This design was run with a modified .lib file in place of the original IHP SG13G2 PDK's. Gate delays, capacitances and power were changed (see the excerpt below), so these are not the results of the original IHP SG13G2. The PDK's .lef, .gds and wire RC files are unchanged.

===== src/rtl/vga_timing_gen.sv =====
// vga_timing_gen -- pixel/line counters and registered sync/colour stage for a
// VGA-style raster display.
//
// Ports
//   clk        in   1   system clock, all state changes on the rising edge
//   resetn     in   1   synchronous active-low reset, wins over ce
//   ce         in   1   pixel-tick enable; nothing advances while low
//   colour_in  in  12   renderer colour, combinational in x/y
//   x, y       out 10   current h/v counters (no pipeline delay)
//   video_on   out  1   x/y inside the visible area (combinational)
//   hsync      out  1   active-low hsync, registered to line up with rgb
//   vsync      out  1   active-low vsync, registered to line up with rgb
//   rgb        out 12   registered colour, forced to 0 while blanked
//   frame_tick out  1   one-clk pulse on the last tick of a frame
module vga_timing_gen #(
  parameter int H_ACTIVE = 640,
  parameter int H_FP     = 16,
  parameter int H_SYNC   = 96,
  parameter int H_BP     = 48,
  parameter int V_ACTIVE = 480,
  parameter int V_FP     = 10,
  parameter int V_SYNC   = 2,
  parameter int V_BP     = 33
) (
  input  logic        clk,
  input  logic        resetn,
  input  logic        ce,
  input  logic [11:0] colour_in,
  output logic [9:0]  x,
  output logic [9:0]  y,
  output logic        video_on,
  output logic        hsync,
  output logic        vsync,
  output logic [11:0] rgb,
  output logic        frame_tick
);

  localparam int H_TOTAL = H_ACTIVE + H_FP + H_SYNC + H_BP;
  localparam int V_TOTAL = V_ACTIVE + V_FP + V_SYNC + V_BP;

  localparam logic [9:0] H_MAX    = 10'(H_TOTAL - 1);
  localparam logic [9:0] V_MAX    = 10'(V_TOTAL - 1);
  localparam logic [9:0] H_VIS    = 10'(H_ACTIVE);
  localparam logic [9:0] V_VIS    = 10'(V_ACTIVE);
  localparam logic [9:0] HS_FIRST = 10'(H_ACTIVE + H_FP);
  localparam logic [9:0] HS_LAST  = 10'(H_ACTIVE + H_FP + H_SYNC - 1);
  localparam logic [9:0] VS_FIRST = 10'(V_ACTIVE + V_FP);
  localparam logic [9:0] VS_LAST  = 10'(V_ACTIVE + V_FP + V_SYNC - 1);

  logic [9:0] h_cnt, v_cnt;
  logic       h_last, v_last;
  logic       hs_raw, vs_raw;

  assign h_last = (h_cnt == H_MAX);
  assign v_last = (v_cnt == V_MAX);

  // Counters: h wraps every line, v steps only on the last pixel of a line.
  always_ff @(posedge clk) begin
    if (!resetn) begin
      h_cnt <= '0;
      v_cnt <= '0;
    end else if (ce) begin
      h_cnt <= h_last ? '0 : h_cnt + 10'd1;
      if (h_last)
        v_cnt <= v_last ? '0 : v_cnt + 10'd1;
    end
  end

  assign x        = h_cnt;
  assign y        = v_cnt;
  assign video_on = (h_cnt < H_VIS) && (v_cnt < V_VIS);
  assign hs_raw   = (h_cnt >= HS_FIRST) && (h_cnt <= HS_LAST);
  assign vs_raw   = (v_cnt >= VS_FIRST) && (v_cnt <= VS_LAST);

  // Output stage: one ce-tick behind the counters. Syncs go through the same
  // register as rgb so the monitor sees them aligned with the pixel data.
  // Reset parks syncs inactive so a restart never emits a truncated pulse.
  always_ff @(posedge clk) begin
    if (!resetn) begin
      rgb   <= '0;
      hsync <= 1'b1;
      vsync <= 1'b1;
    end else if (ce) begin
      rgb   <= video_on ? colour_in : 12'h000;
      hsync <= ~hs_raw;
      vsync <= ~vs_raw;
    end
  end

  // Combinational so it covers exactly the clk in which the final tick is
  // taken; gated by resetn so it reads 0 whenever reset is applied.
  assign frame_tick = resetn & ce & h_last & v_last;

endmodule

===== config.mk =====
export PLATFORM = ihp-sg13g2
export DESIGN_NAME = vga_timing_gen
export DESIGN_NICKNAME = d
export VERILOG_FILES = /design/src/rtl/vga_timing_gen.sv
export SDC_FILE = /design/constraint.sdc
export NUM_CORES = 1
export LEC_CHECK = 0
export BUFFER_PORTS_ARGS = -buffer_cell sg13g2_buf_2
export CORE_MARGIN = 20
export CORE_UTILIZATION = 52
export CTS_CLUSTER_SIZE = 8
export DETAILED_ROUTE_END_ITERATION = 12
export LIB_FILES = /design/modified/sg13g2_stdcell_typ_1p20V_25C.lib
export MAX_ROUTING_LAYER = Metal4
export PLACE_DENSITY = 0.93
export SLEW_MARGIN = 20
export SYNTH_ARGS = -nofsm -noshare
export SYNTH_HDL_FRONTEND = slang
export SYNTH_SLANG_ARGS = --single-unit

===== constraint.sdc =====
create_clock -name clk -period 1.2 [get_ports clk]
set_input_delay 0.36 -clock clk [delete_from_list [all_inputs] [get_ports clk]]
set_output_delay 0.36 -clock clk [all_outputs]
set_load 0.05 [all_outputs]

===== ihp-sg13g2_excerpts/config.mk =====
# Some lines of ihp-sg13g2/config.mk
# The design's config.mk overrides what is set with ?=.
export DONT_USE_CELLS += \
sg13g2_lgcp_1 \
sg13g2_sighold \
sg13g2_slgcp_1 \
sg13g2_dfrbp_2
export MIN_ROUTING_LAYER    ?= Metal2
export MAX_ROUTING_LAYER    ?= Metal5

===== ihp-sg13g2_excerpts/tech.lef =====
# Some lines of ihp-sg13g2/lef/sg13g2_tech.lef
LAYER Metal2
  TYPE ROUTING ;
  DIRECTION VERTICAL ;
  PITCH 0.48 ;
  WIDTH 0.20 ;
END Metal2
LAYER Metal3
  TYPE ROUTING ;
  DIRECTION HORIZONTAL ;
  PITCH 0.42 ;
  WIDTH 0.20 ;
END Metal3
LAYER Metal4
  TYPE ROUTING ;
  DIRECTION VERTICAL ;
  PITCH 0.48 ;
  WIDTH 0.20 ;
END Metal4
LAYER Metal5
  TYPE ROUTING ;
  DIRECTION HORIZONTAL ;
  PITCH 0.42 ;
  WIDTH 0.20 ;
END Metal5
# Some lines of ihp-sg13g2/lef/sg13g2_stdcell.lef
SITE CoreSite
  CLASS CORE ;
  SIZE 0.48 BY 3.78 ;
END CoreSite

===== ihp-sg13g2_excerpts/setRC.tcl =====
# Some lines of ihp-sg13g2/setRC.tcl
# Resistance in kohm and capacitance in pF, per um of wire. Final timing uses extracted values instead.
set_layer_rc -layer Metal2 -resistance 2.53519E-03 -capacitance 1.69121E-04
set_layer_rc -layer Metal3 -resistance 1.54329E-03 -capacitance 1.82832E-04
set_layer_rc -layer Metal4 -resistance 6.31424E-04 -capacitance 1.66454E-04
set_layer_rc -layer Metal5 -resistance 6.84051E-04 -capacitance 8.57431E-05
set_wire_rc -signal -resistance 2.07259E-03 -capacitance 1.73072E-04
set_wire_rc -clock -resistance 2.48603E-03 -capacitance 1.44812E-04

===== ihp-sg13g2_excerpts/modified/cells.lib =====
/* modified .lib (not the original values) */
/* An excerpt, not the whole library; the values are the modified ones that the flow read. It holds,
   for a selection of cell families, the type with the most instances after synthesis. Some cells of
   the worst setup path after layout are included. Delay tables are given for some arcs of that
   path, cut to the rows and columns near its slews and loads. Further tables are examples, with
   their first few index points only. Other cells, attributes and tables are omitted. */
/* /design/modified/sg13g2_stdcell_typ_1p20V_25C.lib (modified) */
library (sg13g2_stdcell_typ_1p20V_25C) {
  delay_model : table_lookup;
  capacitive_load_unit (1,pf);
  leakage_power_unit : "1pW";
  time_unit : "1ns";
  voltage_unit : "1V";
  nom_voltage : 1.2;
  power_lut_template (POWER_7x7ds1) {
    variable_1 : input_transition_time;
    variable_2 : total_output_net_capacitance;
  }
  lu_table_template (TIMING_DELAY_7x7ds1) {
    variable_1 : input_net_transition;
    variable_2 : total_output_net_capacitance;
  }
  power_lut_template (passive_POWER_7x1ds1) {
    variable_1 : input_transition_time;
  }
  cell (sg13g2_a22oi_1) {
    area : 10.8486;
    cell_leakage_power : 236.071;
    pin (Y) {
      direction : "output";
      function : "!((A1*A2)+(B1*B2))";
      timing () {
        related_pin : "A1";
        timing_sense : negative_unate;
        timing_type : combinational;
        cell_rise (TIMING_DELAY_7x7ds1) {
          index_1 ("0.0186, 0.0966");
          index_2 ("0.001, 0.0234");
          values ( \
            "0.0383935, 0.13174", \
            "0.0582399, 0.155388" \
          );
        }
      }
    }
    pin (A1) {
      direction : "input";
      capacitance : 0.00319672;
    }
    pin (A2) {
      direction : "input";
      capacitance : 0.00318856;
    }
    pin (B1) {
      direction : "input";
      capacitance : 0.00312901;
    }
    pin (B2) {
      direction : "input";
      capacitance : 0.00310585;
    }
  }
  cell (sg13g2_and2_1) {
    area : 9.072;
    cell_leakage_power : 158.251;
    pin (X) {
      direction : "output";
      function : "(A*B)";
    }
    pin (A) {
      direction : "input";
      capacitance : 0.00333075;
    }
    pin (B) {
      direction : "input";
      capacitance : 0.00332232;
    }
  }
  cell (sg13g2_and3_1) {
    area : 12.7008;
    pin (X) {
      direction : "output";
      function : "(A*B*C)";
      timing () {
        related_pin : "A";
        timing_sense : positive_unate;
        timing_type : combinational;
        cell_rise (TIMING_DELAY_7x7ds1) {
          index_1 ("0.0186, 0.0966, 0.174");
          index_2 ("0.001, 0.0234");
          values ( \
            "0.0629303, 0.115856", \
            "0.08519, 0.138473", \
            "0.101394, 0.155751" \
          );
        }
      }
    }
    pin (A) {
      direction : "input";
      capacitance : 0.00332179;
    }
    pin (B) {
      direction : "input";
      capacitance : 0.00329388;
    }
    pin (C) {
      direction : "input";
      capacitance : 0.00330445;
    }
  }
  cell (sg13g2_and4_1) {
    area : 14.5152;
    pin (X) {
      direction : "output";
      function : "(A*B*C*D)";
      timing () {
        related_pin : "B";
        timing_sense : positive_unate;
        timing_type : combinational;
        cell_rise (TIMING_DELAY_7x7ds1) {
          index_1 ("0.0186, 0.0966, 0.174");
          index_2 ("0.001, 0.0234");
          values ( \
            "0.0893081, 0.147558", \
            "0.109932, 0.168381", \
            "0.126392, 0.185864" \
          );
        }
      }
    }
    pin (A) {
      direction : "input";
      capacitance : 0.0031044;
    }
    pin (B) {
      direction : "input";
      capacitance : 0.00326948;
    }
    pin (C) {
      direction : "input";
      capacitance : 0.00326346;
    }
    pin (D) {
      direction : "input";
      capacitance : 0.00327389;
    }
  }
  cell (sg13g2_buf_1) {
    area : 7.2576;
    cell_leakage_power : 152.237;
    pin (X) {
      direction : "output";
      function : "A";
    }
    pin (A) {
      direction : "input";
      capacitance : 0.002535;
    }
  }
  cell (sg13g2_buf_8) {
    area : 23.5872;
    pin (X) {
      direction : "output";
      function : "A";
      timing () {
        related_pin : "A";
        timing_sense : positive_unate;
        timing_type : combinational;
        cell_rise (TIMING_DELAY_7x7ds1) {
          index_1 ("0.0186, 0.0966, 0.174");
          index_2 ("0.001, 0.1872");
          values ( \
            "0.0435789, 0.100395", \
            "0.0730692, 0.130802", \
            "0.0922553, 0.15152" \
          );
        }
      }
    }
    pin (A) {
      direction : "input";
      capacitance : 0.00959367;
    }
  }
  cell (sg13g2_dfrbpq_1) {
    area : 48.9888;
    cell_leakage_power : 1158.87;
    pin (Q) {
      direction : "output";
      function : "IQ";
      timing () {
        related_pin : "CLK";
        timing_sense : non_unate;
        timing_type : rising_edge;
        cell_rise (TIMING_DELAY_7x7ds1) {
          index_1 ("0.0186, 0.0966, 0.174");
          index_2 ("0.001, 0.0234");
          values ( \
            "0.104729, 0.148443", \
            "0.129902, 0.174", \
            "0.1471, 0.191118" \
          );
        }
      }
    }
    pin (CLK) {
      direction : "input";
      capacitance : 0.00360058;
      internal_power () {
        rise_power (passive_POWER_7x1ds1) {
          index_1 ("0.0186, 0.0966");
          values ( \
            "0.0082851, 0.00799537" \
          );
        }
      }
    }
    pin (D) {
      direction : "input";
      capacitance : 0.00184551;
    }
    pin (RESET_B) {
      direction : "input";
      capacitance : 0.00661266;
    }
    ff (IQ,IQN) {
      clear : "RESET_B'";
      clocked_on : "CLK";
      next_state : "D";
    }
  }
  cell (sg13g2_inv_1) {
    area : 5.4432;
    cell_leakage_power : 116.556;
    pin (Y) {
      direction : "output";
      function : "!(A)";
      timing () {
        related_pin : "A";
        timing_sense : negative_unate;
        timing_type : combinational;
        cell_rise (TIMING_DELAY_7x7ds1) {
          index_1 ("0.0186, 0.0966");
          index_2 ("0.001, 0.0234, 0.039");
          values ( \
            "0.0162461, 0.0670686, 0.101228", \
            "0.0314684, 0.100629, 0.13615" \
          );
        }
      }
    }
    pin (A) {
      direction : "input";
      capacitance : 0.00364166;
    }
  }
  cell (sg13g2_nand2_1) {
    area : 7.2576;
    cell_leakage_power : 121.056;
    pin (Y) {
      direction : "output";
      function : "!(A*B)";
    }
    pin (A) {
      direction : "input";
      capacitance : 0.00328996;
    }
    pin (B) {
      direction : "input";
      capacitance : 0.00339506;
    }
  }
  cell (sg13g2_nand2_2) {
    area : 10.8864;
    pin (Y) {
      direction : "output";
      function : "!(A*B)";
      timing () {
        related_pin : "B";
        timing_sense : negative_unate;
        timing_type : combinational;
        cell_fall (TIMING_DELAY_7x7ds1) {
          index_1 ("0.0186, 0.0966");
          index_2 ("0.001, 0.0468");
          values ( \
            "0.0264964, 0.105216", \
            "0.0453108, 0.134421" \
          );
        }
      }
    }
    pin (A) {
      direction : "input";
      capacitance : 0.00637445;
    }
    pin (B) {
      direction : "input";
      capacitance : 0.00651297;
    }
  }
  cell (sg13g2_nor2_1) {
    area : 7.2576;
    cell_leakage_power : 87.8989;
    pin (Y) {
      direction : "output";
      function : "!(A+B)";
      internal_power () {
        related_pin : "B";
        rise_power (POWER_7x7ds1) {
          index_1 ("0.0186, 0.0966, 0.174");
          index_2 ("0.001, 0.0234");
          values ( \
            "0.00223291, 0.00265055", \
            "0.00214952, 0.00239736", \
            "0.00230356, 0.00237525" \
          );
        }
      }
    }
    pin (A) {
      direction : "input";
      capacitance : 0.00319271;
    }
    pin (B) {
      direction : "input";
      capacitance : 0.00306501;
    }
  }
  cell (sg13g2_nor3_2) {
    area : 16.3296;
    pin (Y) {
      direction : "output";
      function : "!(A+B+C)";
      timing () {
        related_pin : "B";
        timing_sense : negative_unate;
        timing_type : combinational;
        cell_rise (TIMING_DELAY_7x7ds1) {
          index_1 ("0.0186, 0.0966, 0.174");
          index_2 ("0.001, 0.0468");
          values ( \
            "0.0433473, 0.180495", \
            "0.0597932, 0.199987", \
            "0.0695493, 0.217532" \
          );
        }
      }
    }
    pin (A) {
      direction : "input";
      capacitance : 0.00604767;
    }
    pin (B) {
      direction : "input";
      capacitance : 0.00603939;
    }
    pin (C) {
      direction : "input";
      capacitance : 0.00585044;
    }
  }
  cell (sg13g2_o21ai_1) {
    area : 9.072;
    cell_leakage_power : 220.354;
    pin (Y) {
      direction : "output";
      function : "!((A1+A2)*B1)";
      timing () {
        related_pin : "A1";
        timing_sense : negative_unate;
        timing_type : combinational;
        cell_rise (TIMING_DELAY_7x7ds1) {
          index_1 ("0.0186, 0.0966");
          index_2 ("0.001, 0.0234, 0.039");
          values ( \
            "0.0461206, 0.154303, 0.228379", \
            "0.0657903, 0.176662, 0.250934" \
          );
        }
      }
    }
    pin (A1) {
      direction : "input";
      capacitance : 0.00323669;
    }
    pin (A2) {
      direction : "input";
      capacitance : 0.00320698;
    }
    pin (B1) {
      direction : "input";
      capacitance : 0.00308124;
    }
  }
  cell (sg13g2_or3_1) {
    area : 12.7008;
    cell_leakage_power : 221.9;
    pin (X) {
      direction : "output";
      function : "(A+B+C)";
      timing () {
        related_pin : "A";
        timing_sense : positive_unate;
        timing_type : combinational;
        cell_rise (TIMING_DELAY_7x7ds1) {
          index_1 ("0.0186, 0.0966");
          index_2 ("0.001, 0.0234");
          values ( \
            "0.0464806, 0.0951818", \
            "0.0759182, 0.124903" \
          );
        }
      }
    }
    pin (A) {
      direction : "input";
      capacitance : 0.00324279;
    }
    pin (B) {
      direction : "input";
      capacitance : 0.00315954;
    }
    pin (C) {
      direction : "input";
      capacitance : 0.00300385;
    }
  }
  cell (sg13g2_tiehi) {
    area : 7.2576;
    cell_leakage_power : 62.1307;
    pin (L_HI) {
      direction : "output";
      function : "1";
    }
  }
  cell (sg13g2_xor2_1) {
    area : 14.5152;
    cell_leakage_power : 321.582;
    pin (X) {
      direction : "output";
      function : "(A^B)";
      timing () {
        related_pin : "A";
        timing_sense : non_unate;
        timing_type : combinational;
        cell_rise (TIMING_DELAY_7x7ds1) {
          index_1 ("0.0186, 0.0966, 0.174");
          index_2 ("0.001, 0.0234");
          values ( \
            "0.0569644, 0.184947", \
            "0.0847194, 0.217054", \
            "0.101704, 0.244081" \
          );
        }
      }
      internal_power () {
        related_pin : "B";
        rise_power (POWER_7x7ds1) {
          index_1 ("0.0186, 0.0966");
          index_2 ("0.001, 0.0234, 0.039");
          values ( \
            "0.00838635, 0.0078922, 0.00763673", \
            "0.00756391, 0.0074984, 0.00733334" \
          );
        }
      }
    }
    pin (A) {
      direction : "input";
      capacitance : 0.00528565;
    }
    pin (B) {
      direction : "input";
      capacitance : 0.00472476;
    }
  }
}

# results with the modified .lib
* Word-level counts from Yosys, hierarchy flattened *
Cells that the tools add are included.

operators by class
  $add $sub $neg = 2
  $lt $le $gt $ge = 6
  equality and inequality tests = 2
  muxes and demuxes = 3
  bitwise operators = 5
  reductions and logical operators = 4

operator list
  cell                                                                                number
  10-bit by 1-bit adder with 10-bit output (second input constant)                    2
  10-bit equality test (second input constant)                                        2
  10-bit two-way mux                                                                  2
  12-bit two-way mux                                                                  1
  10-bit >= comparator (second input constant)                                        1
  10-bit by 9-bit >= comparator with 1-bit output (second input constant)             1
  10-bit less-or-equal comparator (second input constant)                             1
  10-bit by 9-bit less-or-equal comparator with 1-bit output (second input constant)  1
  10-bit < comparator (second input constant)                                         1
  10-bit by 9-bit < comparator with 1-bit output (second input constant)              1
  1-bit AND                                                                           3
  1-bit logical AND                                                                   3
  1-bit NOT                                                                           2
  2-bit AND reduction                                                                 1

storage, ports and cells
  bits in registers = 34
  bits of input ports = 15
  output and inout port bits = 36
  logic and storage cells = 27

* Logic depth before layout (Yosys ltp) *
  word-level depth = 3
  mapped depth = 6
  mapped depth without buffers = 5

* Worst setup path before layout *
Ideal clock, no wire load.

  kind = input to output
  start point = input ce
  end point = output frame_tick
  arrival = 1.036 ns
  data required time = 0.840 ns
  path slack = -0.196 ns
  stages on the path = 5
  path buffers = 1
  cells stage by stage = and4_1 -> and3_1 -> buf_8 -> nand2_2 -> nor3_1

on the way
  word-level cells in the longest chain between the ends = 3

ends and longest elaborated chain
  what                     RTL line  RTL
  from (decl)              27        input logic ce,
  1-bit AND (3 in series)  92        assign frame_tick = resetn & ce & h_last & v_last;
  to (decl)                35        output logic frame_tick

No other way between the ends.

* Worst setup path after layout *
Ends and elaborated chain as after synthesis.

* Cells and area after synthesis, for the excerpt's cell types *
cells by type
  cell                          number  total area (um^2)
  dfrbpq_1                      34      1665.6
  nor2_1                        29      210.5
  xor2_1                        12      174.2
  a22oi_1                       12      130.2
  nand2_1                       10      72.6
  o21ai_1                       6       54.4
  inv_1                         6       32.7
  buf_1                         5       36.3
  and2_1                        4       36.3
  and4_1                        3       43.5
  and3_1                        2       25.4
  or3_1                         2       25.4
  nand2_2                       2       21.8
  buf_8                         1       23.6
  tiehi                         1       7.3
  types not in the excerpt (9)  33      359.3
  total                         162     2918.9

* Slew, load and delay along the final worst setup path *
With extracted wires. A load is pins plus wire; the timer also models wire resistance, so a delay can differ from the table's value at that load.

launch
  kind = input to output
  input arrival = 0.3600 ns

arcs
  cell     pins  edges       input wire delay (ns)  input slew (ns)  fanout  load capacitance (pF)  cell delay (ns)  output arrival (ns)
  buf_16   A->X  rise->rise  0.0003                 0.0006           2       0.0097                 0.0382           0.3985
  and4_1   B->X  rise->rise  0.0001                 0.0122           2       0.0105                 0.1122           0.5109
  and3_1   A->X  rise->rise  0.0001                 0.0460           2       0.0130                 0.0991           0.6101
  nand2_2  B->Y  rise->fall  0.0002                 0.0483           2       0.0112                 0.0520           0.6623
  nor3_2   B->Y  fall->rise  0.0002                 0.0450           1       0.0143                 0.0889           0.7514
  buf_8    A->X  rise->rise  0.0003                 0.0890           1       0.0558                 0.0864           0.8381

at the end point
  arrival = 0.8397 ns
  data required time = 0.8400 ns
  path slack = 0.0003 ns

# results with the modified .lib
==> flow_summary.ini <==
[sta]
setup_viol = 0
drv_fanout = 0
fin_crit_ns = 1.20
finalHoldViolations = 0
clock.fmax_ghz = 0.834
slew-limit-headroom_pct = 94.1
fin_crit_sh_pct = 100
worstMarginPinSlew_ns = 0.148
skew_ns = 0.00452
grt_setup_unrepaired = true
finalMaxSlewViolations = 0
worst_slack_ns = 0.000300

[logic_synthesis]
synth_comb_area_leader = simple AND/OR/NAND/NOR gates
yosys.area_share.simple_pct = 23.5
netlist_top_cells_count = dfrbpq_1, nor2_1, a22oi_1, xor2_1, nand2_1
ys_ff_latch = 34
synth_xor_area_share_pct = 8.45
synthFlopType = dfrbpq_1
ys_seq_area_share_pct = 57.1
yosysUniqueCellTypes = 24
synth_area_per_cell_um2 = 18.0
synth_top_area_share_pct = 57.1
synth-compound-area-share_pct = 7.57
synth.most_common_cell = dfrbpq_1
synthMuxAreaShare_pct = 0
yosys.area.top_type = dfrbpq_1
yosys_warnings = 1
synth_cells = 162
synthTopCellsByArea = dfrbpq_1, nor2_1, xor2_1, a22oi_1, nand4_1
synth_area_mm2 = 0.00292

[global_route]
grt-ovfl-total = 0
grt_max_degree = 9
antenna_found_initial = 0
track_usage_pct = 8.77
grt_pass1_vias = 1403
grt_pass1_wl_um = 8780

[worst_hold_path]
hp-start = rgb[11]
worstHoldEndpoint = rgb[11]
hold_path_depth = 2
min_path_type = reg -> reg

[critical_path]
arrival_ns = 0.84
critPathSlowestCell = and4_1
critPathCaptureType = output port
path_buf_inv = 2
startpoint_type = primary input
r2r-end = y[2]
r2r_cells = 12
cp_max_fo = 2
critPathRequiredTime_ns = 0.84
reg2reg_slack_ns = 0.07
cpPeakStageDelay_ns = 0.11
cp_cell_sequence = buf_16, and4_1, and3_1, nand2_2, nor3_2, buf_8
reg2reg_from = y[0]
cp_top_family = simple AND/OR/NAND/NOR gates
crit_type = in -> out

[routing]
drtIter0Drc = 74
drt-pass1-iter-count = 4
ant_nets = 0
post_drt_wl_per_cell_um = 22.1
via_count = 1416
wl_metal2_um = 3720
vias_per_cell = 5.17
dr_wl_metal3_um = 2190
wl_um = 6050
wl_metal4_um = 141
drcViolationCount = 0

[clock_tree]
htreeDepth = 3
clk_latency_ns = 0.17
numCtsBuffers = 9
clk_pin_slew_ns = 0.03
cts_sinks = 34
root_buffer = buf_4
clock_path_buffers = 2
cts_tree = done

[placed_design]
dpl.hpwl_um = 4670
gp_congestion = 0.594
pre_cts_ws_ns = -0.000476
numPortBuffers = 50

[floorplan]
initial_utilization_pct = 54.6
die_w_um = 115
fp-row-count = 19
core_mm2 = 0.00534
taps = 0
ios = 51
fp.dieArea_mm2 = 0.0132
die_h_um = 115

[power_and_ir_drop]
ir_worst_vdd_v = 0.00382
p_per_area_mw_per_mm2 = 473
totalPowerFinal_mw = 1.86
p_leak_nw = 150

[finish]
multi_input_area_mm2 = 0.00117
drive_gt1_share_pct = 23.7
fin_nets = 285
diodes = 0
area_growth_pct = 34.7
final-seq-area_mm2 = 0.00167
fill_cells = 235

[run]
drv_cap = 0

[status]
outcome = completed
-- sequential cells by signal, indices dropped and copies added (netlist names) --
| register | count |
|---|---|
| hsync | 1 |
| vsync | 1 |
| y | 10 |
| x | 10 |
| rgb | 12 |
-- routing by layer --
| metal | GRT usage, % | up-vias | part of all wire [%] |
|---|---|---|---|
| Metal5 | - | - | 0 |
| Metal4 | 0 | 0 | 2.3 |
| Metal3 | 8.68 | 32 | 36 |
| Metal2 | 17.6 | 610 | 62 |
| Metal1 | - | 774 | - |
-- cell families after synthesis --
family,after synthesis
AO/OA/AOI/OAI,22
XOR/XNOR,17
buffers and inverters,12
flip-flops,34
other,1
AND/OR/NAND/NOR,76
-- cells in the final DEF, fill, tap and decap left out, types with 3 or more instances in the layout --
cell,netlist,routed
nand2_1,10,10
nand4_1,7,7
o21ai_1,6,6
nand3_1,7,7
nor3_1,5,4
and2_1,4,4
tiehi,1,34
buf_2,0,48
and4_1,3,3
xnor2_1,5,5
a22oi_1,12,12
nor2_1,29,29
buf_4,0,9
inv_1,6,11
xor2_1,12,12
a21oi_1,4,4
dfrbpq_1,34,34
buf_1,5,20
-- how the worst max path moves through the flow --
stage	startpoint	to	slack, ns	depth (start not counted)
after detailed placement	ce	frame_tick	-0.0005	6
after global routing	ce	frame_tick	-0.02	6
after global placement	ce	frame_tick	0.01	6
after floorplan	ce	frame_tick	-0.04	5
after CTS	ce	frame_tick	0.007	6
final	ce	frame_tick	0.0003	6
-- metrics by stage --
step	TNS [ns]	instances	cell area [µm²]	util [%]	hold WS (ns)
finish	0	274	3930	73.6	0.215
global route	-0.0665	274	3930	73.6	0.226
CTS	0	266	3820	71.4	0.217
detailed placement	-0.000476	251	3650	68.3	0.211
global placement	0	251	3650	68.3	0.208
floorplan	-0.0439	195	3170	-	0.298
-- where the power goes --
| part | switching (mW) | internal (mW) | total [mW] |
|---|---|---|---|
| Clock | 0.323 | 0.210 | 0.532 |
| Combinational | 0.107 | 0.0409 | 0.147 |
| Sequential | 0.0129 | 1.17 | 1.18 |
-- layout make-up --
class                      instances  area share (%)
clock buffer                       9            3.32
clock inverter                     6           0.831
inverter                           6           0.877
multi-input combinational        115            29.8
sequential                        34            42.4
tie                               34            6.28
timing repair buffer              70            16.5
-- timing repair --
action                                 4_1_cts  5_1_grt
setup endpoints to repair                    1        1
gates resized for setup                      1        5
pin swaps                                    1        2
endpoints found under the hold margin        0        0
setup buffers                                0        8
hold buffers                                 0        0
-- worst register-to-register path, stage by stage, from the launching register on --
cell      delay (ns)
dfrbpq_1        0.15
nor4_1          0.12
nand4_1         0.15
buf_1           0.08
buf_1           0.06
buf_1           0.06
buf_1           0.06
buf_1           0.05
buf_1           0.05
buf_1           0.05
buf_1           0.05
o21ai_1         0.13
nor2_1          0.05
Note: power is estimated with default switching activity, not from simulation.
